===== src/rtl/sym_fir_macc_sequencer.sv =====
// Symmetric FIR sequencer driving one pre-add/multiply/accumulate primitive.
// One sample in, HALF mirrored-pair taps issued, one full-precision result out.
module sym_fir_macc_sequencer #(
    parameter int          NUM_TAPS    = 16,
    parameter int          DATA_W      = 24,
    parameter int          COEF_W      = 18,
    parameter int          MACC_LAT    = 3,
    parameter logic [47:0] ROUND_CONST = 48'd0
) (
    input  logic                              CLK,
    input  logic                              RST_N,
    input  logic                              S_VALID,
    output logic                              S_READY,
    input  logic [DATA_W-1:0]                 S_DATA,
    output logic                              Y_VALID,
    input  logic                              Y_READY,
    output logic [47:0]                       Y_DATA,
    input  logic                              COEF_WE,
    input  logic [$clog2(NUM_TAPS/2)-1:0]     COEF_ADDR,
    input  logic [COEF_W-1:0]                 COEF_DATA,
    output logic                              M_CE,
    output logic                              M_LOAD,
    output logic [47:0]                       M_LOAD_DATA,
    output logic                              M_CARRYIN,
    output logic [24:0]                       M_PREADD1,
    output logic [24:0]                       M_PREADD2,
    output logic [COEF_W-1:0]                 M_MULTIPLIER,
    input  logic [47:0]                       M_PRODUCT
);

    localparam int HALF = NUM_TAPS / 2;
    localparam int PW   = $clog2(NUM_TAPS);
    localparam int KW   = $clog2(HALF);
    localparam int CW   = $clog2(MACC_LAT + 2) + 1;

    typedef enum logic [1:0] {IDLE, RUN, DRAIN} state_t;

    state_t                    state;
    logic signed [DATA_W-1:0]  dline [NUM_TAPS];
    logic signed [COEF_W-1:0]  coef  [HALF];
    logic [PW-1:0]             wr_ptr;
    logic [PW-1:0]             newest;
    logic [KW-1:0]             k;
    logic [CW-1:0]             cnt;
    logic signed [24:0]        a_p1;
    logic signed [24:0]        a_p2;
    logic signed [COEF_W-1:0]  a_mult;
    logic                      a_load;
    logic [PW-1:0]             rd_lo;
    logic [PW-1:0]             rd_hi;

    assign rd_lo       = newest - PW'(k);
    assign rd_hi       = newest - PW'(NUM_TAPS - 1) + PW'(k);
    assign S_READY     = (state == IDLE) && !Y_VALID;
    assign M_CARRYIN   = 1'b0;
    assign M_LOAD_DATA = ROUND_CONST;

    // Taps pass through a read stage (a_*) before the M_* port registers,
    // so the drain window covers that stage plus the primitive latency.
    always_ff @(posedge CLK or negedge RST_N) begin
        if (!RST_N) begin
            state        <= IDLE;
            wr_ptr       <= '0;
            newest       <= '0;
            k            <= '0;
            cnt          <= '0;
            for (int i = 0; i < NUM_TAPS; i++) dline[i] <= '0;
            for (int i = 0; i < HALF; i++) coef[i] <= '0;
            a_p1         <= '0;
            a_p2         <= '0;
            a_mult       <= '0;
            a_load       <= 1'b0;
            M_CE         <= 1'b0;
            M_LOAD       <= 1'b0;
            M_PREADD1    <= '0;
            M_PREADD2    <= '0;
            M_MULTIPLIER <= '0;
            Y_VALID      <= 1'b0;
            Y_DATA       <= '0;
        end else begin
            M_CE         <= 1'b1;
            a_p1         <= '0;
            a_p2         <= '0;
            a_mult       <= '0;
            a_load       <= 1'b0;
            M_PREADD1    <= a_p1;
            M_PREADD2    <= a_p2;
            M_MULTIPLIER <= a_mult;
            M_LOAD       <= a_load;
            if (Y_VALID && Y_READY)
                Y_VALID <= 1'b0;
            unique case (state)
                IDLE: begin
                    if (COEF_WE)
                        coef[COEF_ADDR] <= COEF_DATA;
                    if (S_VALID && S_READY) begin
                        dline[wr_ptr] <= S_DATA;
                        newest        <= wr_ptr;
                        wr_ptr        <= wr_ptr + 1'b1;
                        k             <= '0;
                        state         <= RUN;
                    end
                end
                RUN: begin
                    a_p1   <= 25'(dline[rd_lo]);
                    a_p2   <= 25'(dline[rd_hi]);
                    a_mult <= coef[k];
                    a_load <= (k == '0);
                    k      <= k + 1'b1;
                    if (k == KW'(HALF - 1)) begin
                        cnt   <= '0;
                        state <= DRAIN;
                    end
                end
                DRAIN: begin
                    cnt <= cnt + 1'b1;
                    if (cnt == CW'(MACC_LAT + 1)) begin
                        Y_DATA  <= M_PRODUCT;
                        Y_VALID <= 1'b1;
                        state   <= IDLE;
                    end
                end
                default: state <= IDLE;
            endcase
        end
    end

endmodule


===== config.mk =====
export PLATFORM = ihp-sg13g2
export DESIGN_NAME = sym_fir_macc_sequencer
export DESIGN_NICKNAME = d
export VERILOG_FILES = /design/src/rtl/sym_fir_macc_sequencer.sv
export SDC_FILE = /design/constraint.sdc
export NUM_CORES = 1
export LEC_CHECK = 0
export BUFFER_PORTS_ARGS = -buffer_cell sg13g2_buf_2
export CORE_ASPECT_RATIO = 1.4
export CORE_MARGIN = 30
export CORE_UTILIZATION = 30
export DETAILED_ROUTE_END_ITERATION = 8
export PLACE_DENSITY = 0.5
export SLEW_MARGIN = 20
export SYNTH_ARGS = -nofsm -noshare
export SYNTH_HDL_FRONTEND = slang
export SYNTH_SLANG_ARGS = --single-unit

===== constraint.sdc =====
create_clock -name CLK -period 3.64 [get_ports CLK]
set_clock_uncertainty 0.2 [all_clocks]
set_input_delay 0.728 -clock CLK [delete_from_list [all_inputs] [get_ports CLK]]
set_output_delay 0.728 -clock CLK [all_outputs]
set_load 0.1 [all_outputs]

===== ihp-sg13g2_excerpts/config.mk =====
# Excerpt of ihp-sg13g2/config.mk
# A value set with ?= is a default, which the design's own settings replace.
export DONT_USE_CELLS += \
sg13g2_lgcp_1 \
sg13g2_sighold \
sg13g2_slgcp_1 \
sg13g2_dfrbp_2
export IO_PLACER_V ?= Metal2
export IO_PLACER_H ?= Metal3
export CORE_MARGIN ?= 17.5
export PLACE_DENSITY ?= 0.65
export MIN_ROUTING_LAYER    ?= Metal2
export MAX_ROUTING_LAYER    ?= Metal5

===== ihp-sg13g2_excerpts/tech.lef =====
# Excerpt of ihp-sg13g2/lef/sg13g2_tech.lef
LAYER Metal1
  TYPE ROUTING ;
  DIRECTION HORIZONTAL ;
  PITCH 0.42 ;
  WIDTH 0.16 ;
END Metal1
LAYER Metal2
  TYPE ROUTING ;
  DIRECTION VERTICAL ;
  PITCH 0.48 ;
  WIDTH 0.20 ;
END Metal2
LAYER Metal3
  TYPE ROUTING ;
  DIRECTION HORIZONTAL ;
  PITCH 0.42 ;
  WIDTH 0.20 ;
END Metal3
LAYER Metal4
  TYPE ROUTING ;
  DIRECTION VERTICAL ;
  PITCH 0.48 ;
  WIDTH 0.20 ;
END Metal4
LAYER Metal5
  TYPE ROUTING ;
  DIRECTION HORIZONTAL ;
  PITCH 0.42 ;
  WIDTH 0.20 ;
END Metal5
# Excerpt of ihp-sg13g2/lef/sg13g2_stdcell.lef
SITE CoreSite
  CLASS CORE ;
  SIZE 0.48 BY 3.78 ;
END CoreSite

===== ihp-sg13g2_excerpts/setRC.tcl =====
# Excerpt of ihp-sg13g2/setRC.tcl
# kohm/um and pF/um, for estimates until the routed wires are extracted.
set_layer_rc -layer Metal2 -resistance 2.53519E-03 -capacitance 1.69121E-04
set_layer_rc -layer Metal3 -resistance 1.54329E-03 -capacitance 1.82832E-04
set_layer_rc -layer Metal4 -resistance 6.31424E-04 -capacitance 1.66454E-04
set_layer_rc -layer Metal5 -resistance 6.84051E-04 -capacitance 8.57431E-05
set_wire_rc -signal -resistance 2.07259E-03 -capacitance 1.73072E-04
set_wire_rc -clock -resistance 2.48603E-03 -capacitance 1.44812E-04

===== ihp-sg13g2_excerpts/cells.lib =====
/* Excerpt of the cell library that the flow read, with its values unchanged. It holds, for a
   selection of cell families, the type with the most total area after synthesis of the first run.
   It also covers part of the worst setup path after synthesis of the first run. Some of that path's
   arcs have their delay table, with only the index points near the path's slews and loads. Of an
   arc's conditions, only those that set its delay on the path are kept. Everything else is left
   out. */
/* ihp-sg13g2/lib/sg13g2_stdcell_typ_1p20V_25C.lib */
library (sg13g2_stdcell_typ_1p20V_25C) {
  delay_model : table_lookup;
  capacitive_load_unit (1,pf);
  leakage_power_unit : "1pW";
  time_unit : "1ns";
  voltage_unit : "1V";
  input_threshold_pct_fall : 50;
  input_threshold_pct_rise : 50;
  nom_temperature : 25;
  nom_voltage : 1.2;
  output_threshold_pct_fall : 50;
  output_threshold_pct_rise : 50;
  slew_lower_threshold_pct_fall : 20;
  slew_lower_threshold_pct_rise : 20;
  slew_upper_threshold_pct_fall : 80;
  slew_upper_threshold_pct_rise : 80;
  operating_conditions (sg13g2_stdcell_typ_1p20V_25C) {
    process : 1;
    temperature : 25;
    voltage : 1.2;
  }
  lu_table_template (TIMING_DELAY_7x7ds1) {
    variable_1 : input_net_transition;
    variable_2 : total_output_net_capacitance;
  }
  cell (sg13g2_and2_2) {
    area : 10.8864;
    pin (X) {
      direction : "output";
      function : "(A*B)";
      timing () {
        related_pin : "B";
        timing_sense : positive_unate;
        timing_type : combinational;
        cell_rise (TIMING_DELAY_7x7ds1) {
          index_1 ("0.6408, 1.263");
          index_2 ("0.001, 0.0468");
          values ( \
            "0.235511, 0.327055", \
            "0.307934, 0.414085" \
          );
        }
      }
    }
    pin (A) {
      direction : "input";
      capacitance : 0.00253864;
    }
    pin (B) {
      direction : "input";
      capacitance : 0.00255322;
    }
  }
  cell (sg13g2_buf_4) {
    area : 14.5152;
    pin (X) {
      direction : "output";
      function : "A";
      timing () {
        related_pin : "A";
        timing_sense : positive_unate;
        timing_type : combinational;
        cell_fall (TIMING_DELAY_7x7ds1) {
          index_1 ("0.0186, 0.0966");
          index_2 ("0.001, 0.0936, 0.156");
          values ( \
            "0.0624446, 0.126646, 0.162059", \
            "0.0998451, 0.165055, 0.200625" \
          );
        }
      }
    }
    pin (A) {
      direction : "input";
      capacitance : 0.00370215;
    }
  }
  cell (sg13g2_dfrbpq_1) {
    area : 48.9888;
    cell_leakage_power : 510.516;
    pin (Q) {
      direction : "output";
      function : "IQ";
    }
    pin (CLK) {
      direction : "input";
      capacitance : 0.00276968;
    }
    pin (D) {
      direction : "input";
      capacitance : 0.00141962;
    }
    pin (RESET_B) {
      direction : "input";
      capacitance : 0.00508666;
    }
    ff (IQ,IQN) {
      clear : "RESET_B'";
      clocked_on : "CLK";
      next_state : "D";
    }
  }
  cell (sg13g2_mux2_1) {
    area : 18.144;
    cell_leakage_power : 246.339;
    pin (X) {
      direction : "output";
      function : "(!S*A0)+(S*A1)";
      timing () {
        related_pin : "S";
        timing_sense : negative_unate;
        timing_type : combinational;
        when : "(A0 * !A1)";
        cell_fall (TIMING_DELAY_7x7ds1) {
          index_1 ("0.0186, 0.0966");
          index_2 ("0.001, 0.0234");
          values ( \
            "0.138607, 0.204684", \
            "0.171992, 0.237997" \
          );
        }
      }
    }
    pin (A0) {
      direction : "input";
      capacitance : 0.00278055;
    }
    pin (A1) {
      direction : "input";
      capacitance : 0.00288461;
    }
    pin (S) {
      direction : "input";
      capacitance : 0.00505031;
    }
  }
  cell (sg13g2_nand2_1) {
    area : 7.2576;
    cell_leakage_power : 81.2456;
    pin (Y) {
      direction : "output";
      function : "!(A*B)";
    }
    pin (A) {
      direction : "input";
      capacitance : 0.00288593;
    }
    pin (B) {
      direction : "input";
      capacitance : 0.00297812;
    }
  }
  cell (sg13g2_nand2_2) {
    area : 10.8864;
    pin (Y) {
      direction : "output";
      function : "!(A*B)";
      timing () {
        related_pin : "B";
        timing_sense : negative_unate;
        timing_type : combinational;
        cell_fall (TIMING_DELAY_7x7ds1) {
          index_1 ("0.0186, 0.0966");
          index_2 ("0.001, 0.0468");
          values ( \
            "0.0335398, 0.133185", \
            "0.0573555, 0.170153" \
          );
        }
      }
    }
    pin (A) {
      direction : "input";
      capacitance : 0.00559162;
    }
    pin (B) {
      direction : "input";
      capacitance : 0.00571313;
    }
  }
  cell (sg13g2_nor3_2) {
    area : 16.3296;
    pin (Y) {
      direction : "output";
      function : "!(A+B+C)";
      timing () {
        related_pin : "C";
        timing_sense : negative_unate;
        timing_type : combinational;
        cell_rise (TIMING_DELAY_7x7ds1) {
          index_1 ("0.0186, 0.0966, 0.174, 0.3294, 0.6408");
          index_2 ("0.001, 0.0468, 0.078, 0.1296, 0.216");
          values ( \
            "0.0462979, 0.253526, 0.390759, 0.617562, 0.997037", \
            "0.0695274, 0.282839, 0.420789, 0.648393, 1.02916", \
            "0.0837911, 0.313448, 0.451341, 0.678827, 1.05892", \
            "0.103388, 0.372808, 0.514885, 0.74282, 1.1224", \
            "0.131708, 0.469908, 0.631673, 0.872589, 1.25616" \
          );
        }
      }
    }
    pin (A) {
      direction : "input";
      capacitance : 0.00575969;
    }
    pin (B) {
      direction : "input";
      capacitance : 0.0057518;
    }
    pin (C) {
      direction : "input";
      capacitance : 0.00557185;
    }
  }
}

Cells and area after synthesis of the first run, for the excerpt's cell types
{"lib_cell": "dfrbpq_1", "count": 729, "total_area_um2": 35712.8}
{"lib_cell": "mux2_1", "count": 591, "total_area_um2": 10723.1}
{"lib_cell": "nand2_1", "count": 293, "total_area_um2": 2126.5}
{"lib_cell": "buf_4", "count": 58, "total_area_um2": 841.9}
{"lib_cell": "nor3_2", "count": 5, "total_area_um2": 81.6}
{"lib_cell": "nand2_2", "count": 3, "total_area_um2": 32.7}
{"lib_cell": "and2_2", "count": 1, "total_area_um2": 10.9}
{"lib_cell": "types not in the excerpt (32)", "count": 1120, "total_area_um2": 14998.2}
{"lib_cell": "total", "count": 2800, "total_area_um2": 64527.7}

Worst setup path after synthesis of the first run, arc by arc
No wires, ideal clock.
{"block": "synth_path_start", "path_type": "register to register", "launch_clock_arrival_ns": 0.0000}
{"lib_cell": "dfrbpq_1", "pins": "CLK->Q", "edges": "rise->fall", "in_slew_ns": 0.0000, "fanout": 3, "output_load_pF": 0.1082, "arc_delay_ns": 0.3879, "out_arrival_ns": 0.3879}
{"lib_cell": "nor3_2", "pins": "C->Y", "edges": "fall->rise", "in_slew_ns": 0.3319, "fanout": 3, "output_load_pF": 0.1086, "arc_delay_ns": 0.6509, "out_arrival_ns": 1.0388}
{"lib_cell": "and2_2", "pins": "B->X", "edges": "rise->rise", "in_slew_ns": 0.7066, "fanout": 1, "output_load_pF": 0.0087, "arc_delay_ns": 0.2588, "out_arrival_ns": 1.2977}
{"lib_cell": "buf_8", "pins": "A->X", "edges": "rise->rise", "in_slew_ns": 0.0561, "fanout": 10, "output_load_pF": 0.0392, "arc_delay_ns": 0.0891, "out_arrival_ns": 1.3868}
{"lib_cell": "nand2_2", "pins": "B->Y", "edges": "rise->fall", "in_slew_ns": 0.0344, "fanout": 3, "output_load_pF": 0.0104, "arc_delay_ns": 0.0594, "out_arrival_ns": 1.4462}
{"lib_cell": "or2_1", "pins": "B->X", "edges": "fall->fall", "in_slew_ns": 0.0445, "fanout": 1, "output_load_pF": 0.0036, "arc_delay_ns": 0.1040, "out_arrival_ns": 1.5502}
{"lib_cell": "buf_4", "pins": "A->X", "edges": "fall->fall", "in_slew_ns": 0.0302, "fanout": 4, "output_load_pF": 0.0230, "arc_delay_ns": 0.0833, "out_arrival_ns": 1.6334}
{"lib_cell": "nor3_2", "pins": "C->Y", "edges": "fall->rise", "in_slew_ns": 0.0327, "fanout": 1, "output_load_pF": 0.0087, "arc_delay_ns": 0.0856, "out_arrival_ns": 1.7190}
{"lib_cell": "buf_8", "pins": "A->X", "edges": "rise->rise", "in_slew_ns": 0.0928, "fanout": 6, "output_load_pF": 0.0551, "arc_delay_ns": 0.1133, "out_arrival_ns": 1.8323}
{"lib_cell": "buf_16", "pins": "A->X", "edges": "rise->rise", "in_slew_ns": 0.0433, "fanout": 10, "output_load_pF": 0.0510, "arc_delay_ns": 0.0778, "out_arrival_ns": 1.9102}
{"lib_cell": "mux2_1", "pins": "S->X", "edges": "rise->fall", "in_slew_ns": 0.0276, "fanout": 1, "output_load_pF": 0.0014, "arc_delay_ns": 0.1438, "out_arrival_ns": 2.0539}
{"block": "synth_capture", "arrival_time_ns": 2.0539, "t_required_ns": 3.3177, "path_slack_ns": 1.2638}

==> impl_metrics.yaml, run 1 <==
status:
  status: "complete, but fails checks"
  violations: "negative hold slack, max-fanout violations"
routing:
  finalWirelength_um: 148000
  post_drt_via_cell_ratio: 6.88
  first_iter_violations: 1233
  wl_per_cell_um: 44.6
  remaining_drc_errors: 0
  vias: 22797
  route.metal3.wl_um: 62800
  wl_metal2_um: 81100
  ant_nets: 0
  dr.pass1.iters: 5
  route.metal4.wl_um: 3800
critical_path:
  path_cells: "buf_1 > buf_1 > xor2_1 > buf_1 > buf_2 > buf_1 > buf_1 > mux4_1 > nand2_1 > nand3_1"
  slowest_stage: "xor2_1"
  critical_path_class: "reg2reg"
  path_max_fanout: 8
  cp.arrival_ns: 2.73
  start_kind: "register"
  crit_path_max_incr_delay_ns: 0.43
  cp.buffers_inverters: 6
  path_delay_family: "buffers and inverters"
  cp_common_cell: "buf_1"
  end_kind: "register"
  required_ns: 3.64
synth:
  synth_most_common_cell: "dfrbpq_1"
  ys_types: 39
  synthCells: 2800
  ys_top_cells_by_area: "dfrbpq_1 55%, mux2_1 17%, mux4_1 7.8%, nand2_1 3.3%, nand3_1 2.4%"
  yosysTopAreaCellShare: 0.553
  yosysWarnings: 1
  synth-seq-cells: 729
  synth_top_area_cell: "dfrbpq_1"
  syn_area_per_cell_um2: 23.0
  synth_common_cells: "729 x dfrbpq_1, 591 x mux2_1, 293 x nand2_1"
  syn_area_mm2: 0.0645
  synth_flop_cell: "dfrbpq_1"
  seq_area_frac_synth: 0.553
clock_tree:
  tritoncts: "built"
  clock_sinks: 729
  cts.htree.levels: 4
  postCtsSetupRepairBufs: 0
  cts_root_buf: "buf_16"
  cts_buffers: 109
  insertion_delay_ns: 0.36
  cts_buffer_depth: 3
  cts.clk_slew.worst_paths_ns: 0.03
  post_cts_resized: 0
timing:
  setup_tns_ns: 0
  hold_violations: 6
  whs_ns: -0.00249
  fin_crit_sh: 0.752
  slew_violations: 0
  max_freq_mhz: 365
  worst_pin_slew_ns: 0.952
  setup_viol: 0
  rsz0062_at_grt: "false"
  maxSlewHeadroom: 0.620
  fanout_violations: 1
  period_minus_slack_ns: 2.74
placement:
  gp_congestion: 0.506
  hpwl_um: 110000
  io_buffers: 217
cells_and_area:
  seq_area_mm2: 0.0357
  nNetsFinal: 3406
  syn2layout_area_growth_pct: 11.5
  drive_gt1_frac: 0.121
  fillers: 13315
  antennaDiodeCount: 0
  multi_input_area_mm2: 0.0244
floorplan:
  rows: 145
  core_mm2: 0.215
  die_h_um: 609
  start_util: 0.301
  dieArea_mm2: 0.275
  die_w_um: 452
  taps: 0
  ios: 267
global_route:
  antenna_found_initial: 5
  grt_first_pass_wirelength_um: 210000
  overflow: 0
  grt_pass1_vias: 24613
  grt.total_usage: 0.0688
  grt_max_degree: 17
hold_path:
  hold_class: "reg2reg"
pwr:
  cellLeakagePower_uw: 9.41
  irDropWorstVdd_uv: 12900
  p_per_area_mw_per_mm2: 515
flow_run:
  drv_cap: 0
==> flip-flops by register name, indices dropped and copies added (netlist names), 24 cells and up <==
register and cells:
a_p2 24, M_PREADD2 24, dline 384, Y_DATA 48, coef 144, M_PREADD1 24
a_p1 24
==> cell usage in the layout (no fill, tap or decap), types with 4 or more instances in the layout <==
cell,count
dfrbpq_1,729
mux2_1,591
buf_1,387
nand2_1,293
buf_2,261
nand3_1,174
o21ai_1,139
mux4_1,132
nand2b_1,119
buf_16,114
tielo,49
dlygate4sd3_1,42
a22oi_1,38
inv_1,37
a21oi_1,29
a21o_1,26
and4_1,23
nor2_1,21
nand4_1,18
xnor2_1,14
nor3_1,12
nand3b_1,8
xor2_1,6
or2_1,6
nor2b_1,6
buf_8,6
nor3_2,5
and2_1,4
buf_4,4
==> per-stage QoR <==
step	setup slack [ns]	utilization	instances	total power (µW)	instance area [µm²]
detailed placement	0.901	0.308	3155	30100	66100
CTS	0.838	0.335	3312	37300	71900
global placement	0.906	0.308	3155	30100	66100
floorplan	1.26	-	2848	26600	64900
finish	0.903	0.335	3312	37100	71900
global route	0.644	0.335	3312	38800	71900
==> cell families after synthesis <==
family,after synthesis,synth area share
other cells,2,0.000225
xor+xnor,20,0.00450
simple gates,704,0.0942
mux,723,0.244
flops,729,0.553
buf+inv,388,0.0680
compound gates,234,0.0356
==> final timing paths <==
check | cells past startpoint | to | slack [ns] | startpoint
setup / recovery | 10 | a_p1[23]$_DFF_PN0_ | 0.90 | newest[0]$_DFFE_PN0P_
hold / removal | 0 | M_PREADD2[13]$_DFF_PN0_ | -0.002 | a_p2[13]$_DFF_PN0_
setup reg to reg | 10 | a_p1[23]$_DFF_PN0_ | 0.90 | newest[0]$_DFFE_PN0P_
hold reg to reg | 0 | M_PREADD2[13]$_DFF_PN0_ | -0.002 | a_p2[13]$_DFF_PN0_
max in group asynchronous | 6 | a_p1[17]$_DFF_PN0_ | 1.73 | RST_N
min in group asynchronous | 2 | a_p2[22]$_DFF_PN0_ | 0.63 | RST_N
==> where the power goes <==
part / switching, µW / internal, µW
clock: 2470 / 4550
combinational: 7520 / 6660
sequential: 1090 / 14800
total: 11100 / 26000
==> worst register-to-register path: cells and delay by family (launching register included) <==
family | cells | stage delay (ns)
xor gates and xnor gates | 1 | 0.43
buffers and inverters | 6 | 1.27
DFF | 1 | 0.18
muxes | 1 | 0.29
and+or+nand+nor | 2 | 0.20
==> cell type report <==
cell class,instances,area share
Sequential cell,729,0.496
Multi-Input combinational cell,1681,0.339
Timing Repair Buffer,700,0.0843
Clock buffer,114,0.0719
Tie cell,50,0.00504
Inverter,37,0.00283
Clock inverter,1,0.0000757
==> routing by layer <==
layer,vias up,global-route usage,share of wire
Metal3,386,0.106,0.43
Metal1,11516,-,-
Metal5,-,0,0.00037
Metal2,10887,0.175,0.55
Metal4,8,0.00130,0.026
==> what timing repair did <==
| action | CTS | global route |
|---|---|---|
| hold endpoints to repair | 42 | 0 |
| setup endpoints to repair | 0 | 0 |
| hold buffers | 42 | 0 |
Note: power is estimated with default switching activity, not from simulation.
==> run 2: changes to the inputs <==
Settings changed: PLACE_DENSITY 0.5 to 0.52.
Clock period 3.64 ns to 2.4 ns, I/O delays scaled along.
==> run 2 against run 1 <==
Compared with the run above:
- the flow still finishes with violations (negative hold slack, max-fanout violations)
- sequential share of layout area decreased by 0.77 points
- first-iteration DRC count shrank 7.6%
- global-route usage shrank 0.079 points
- maximum frequency rose by 27%
- critical path type unchanged
- cell area up 1.6%
- worst setup slack worse by 0.65 ns
- clock power is 51% higher
- cell count is 2.3% higher
- critical path depth down 1
- die area is the same
==> impl_metrics.yaml, run 2 (synthesis results as in run 1) <==
placement:
  dpl.cell_count: 3235
  io_buffers: 217
  hpwl_um: 110000
  gp_congestion: 0.508
routing:
  route.metal3.wl_um: 64100
  first_iter_violations: 1139
  vias: 23001
  ant_nets: 0
  wl_per_cell_um: 43.4
  dr.pass1.iters: 5
  finalWirelength_um: 147000
  wl_metal2_um: 80200
  post_drt_via_cell_ratio: 6.79
  remaining_drc_errors: 0
  route.metal4.wl_um: 2570
clock_tree:
  cts.htree.levels: 4
  cts_buffer_depth: 3
  cts_buffers: 109
  cts.clk_slew.worst_paths_ns: 0.03
  tritoncts: "built"
  clock_sinks: 729
  cts_root_buf: "buf_16"
  insertion_delay_ns: 0.36
cells_and_area:
  largest_registers: "dline (384), coef (144), Y_DATA (48)"
  layout_common_cells: "729 x dfrbpq_1, 591 x mux2_1, 367 x buf_1"
  layout_commonest_cell: "dfrbpq_1"
  multi_input_area_mm2: 0.0244
  nNetsFinal: 3481
  largest_reg_flops: 384
  seq_area_mm2: 0.0357
  antennaDiodeCount: 0
  top_register: "dline"
  stdcell_count: 3387
  syn2layout_area_growth_pct: 13.2
  drive_gt1_frac: 0.148
  utilization: 0.340
  fillers: 13259
floorplan:
  dieArea_mm2: 0.275
  start_util: 0.301
  rows: 145
  die_h_um: 609
  die_w_um: 452
  core_mm2: 0.215
  taps: 0
  ios: 267
pwr:
  cellLeakagePower_uw: 9.37
  p_per_area_mw_per_mm2: 779
  irDropWorstVdd_uv: 13300
timing:
  worst_pin_slew_ns: 0.471
  rsz0062_at_grt: "false"
  hold_violations: 4
  fanout_violations: 1
  maxSlewHeadroom: 0.812
  slew_violations: 0
  max_freq_mhz: 465
  whs_ns: -0.00561
  fin_crit_sh: 0.896
  period_minus_slack_ns: 2.15
  setup_tns_ns: 0
  setup_viol: 0
critical_path:
  cp-startpoint: "newest[0]$_DFFE_PN0P_"
  path_delay_family: "compound AO/OA/AOI/OAI gates"
  cp.depth: 9
  r2r_cells: 9
  end_kind: "register"
  r2r-start: "newest[0]$_DFFE_PN0P_"
  cp.arrival_ns: 2.16
  crit_path_max_incr_delay_ns: 0.38
  required_ns: 2.41
  start_kind: "register"
  path_cells: "nand2b_1 > o21ai_1 > buf_1 > xnor2_1 > a22oi_1 > buf_8 > buf_1 > nand2b_1 > nand3_1"
  crit_end: "a_p1[10]$_DFF_PN0_"
  cp.buffers_inverters: 3
  r2r-end: "a_p1[10]$_DFF_PN0_"
  slowest_stage: "a22oi_1"
  path_max_fanout: 7
  reg2reg_slack_ns: 0.25
  critical_path_class: "reg2reg"
global_route:
  grt.total_usage: 0.0680
  grt_pass1_vias: 24430
  antenna_found_initial: 5
  grt_first_pass_wirelength_um: 209000
  grt_max_degree: 17
  overflow: 0
status:
  violations: "negative hold slack, max-fanout violations"
  status: "complete, but fails checks"
flow_run:
  drv_cap: 0
hold_path:
  hold_class: "reg2reg"
[run 2: cell count changes in the layout (fill, tap and decap cells not counted)]
cell / previous run / this run
buf_2: 261 / 313
buf_4: 4 / 31
buf_8: 6 / 27
buf_1: 387 / 367
dlygate4sd3_1: 42 / 37
[run 2: stage by stage]
stage / worst slack (ns) / cell area (µm²) / power, µW
final: 0.251 / 73100 / 56900
after global routing: 0.152 / 73100 / 59400
after CTS: 0.257 / 73000 / 57200
after detailed placement: 0.162 / 67300 / 46300
after global placement: 0.177 / 67300 / 46200
after floorplan: 0.0238 / 64900 / 40300
[run 2: timing repair]
| item | 4_1_cts | 5_1_grt |
|---|---|---|
| hold buffers | 36 | 1 |
| setup buffers | 0 | 0 |
| endpoints found under the hold margin | 36 | 1 |
| resized for setup | 0 | 0 |
[run 2: worst min path at each step]
stage	from	endpoint	slack (ns)	cells after the start
finish	a_mult[8]$_DFF_PN0_	M_MULTIPLIER[8]$_DFF_PN0_	-0.006	0
global route	a_mult[8]$_DFF_PN0_	M_MULTIPLIER[8]$_DFF_PN0_	0.001	0
CTS	a_mult[11]$_DFF_PN0_	M_MULTIPLIER[11]$_DFF_PN0_	0.0006	0
detailed placement	a_mult[14]$_DFF_PN0_	M_MULTIPLIER[14]$_DFF_PN0_	-0.02	0
global placement	a_p1[11]$_DFF_PN0_	M_PREADD1[11]$_DFF_PN0_	-0.02	0
floorplan	a_load$_DFF_PN0_	M_LOAD$_DFF_PN0_	-0.02	0
[run 2: area by class of cell]
class,count,area share
Clock buffer,114,0.0708
Clock inverter,1,0.0000745
Inverter,37,0.00278
Multi-Input combinational cell,1681,0.334
Sequential cell,729,0.489
Tie cell,50,0.00497
Timing Repair Buffer,775,0.0985
[run 2: layer usage]
layer	vias to the layer above	share of wire	GRT usage
Metal1	11662	-	-
Metal2	10971	0.55	0.170
Metal3	358	0.44	0.107
Metal4	10	0.017	0.00114
Metal5	-	0.00051	0
[run 2: power by group]
part | total, µW | internal [µW] | switching [µW]
logic | 22100 | 10800 | 11300
clock network | 10600 | 6890 | 3740
registers | 24100 | 22400 | 1710
total | 56900 | 40100 | 16800
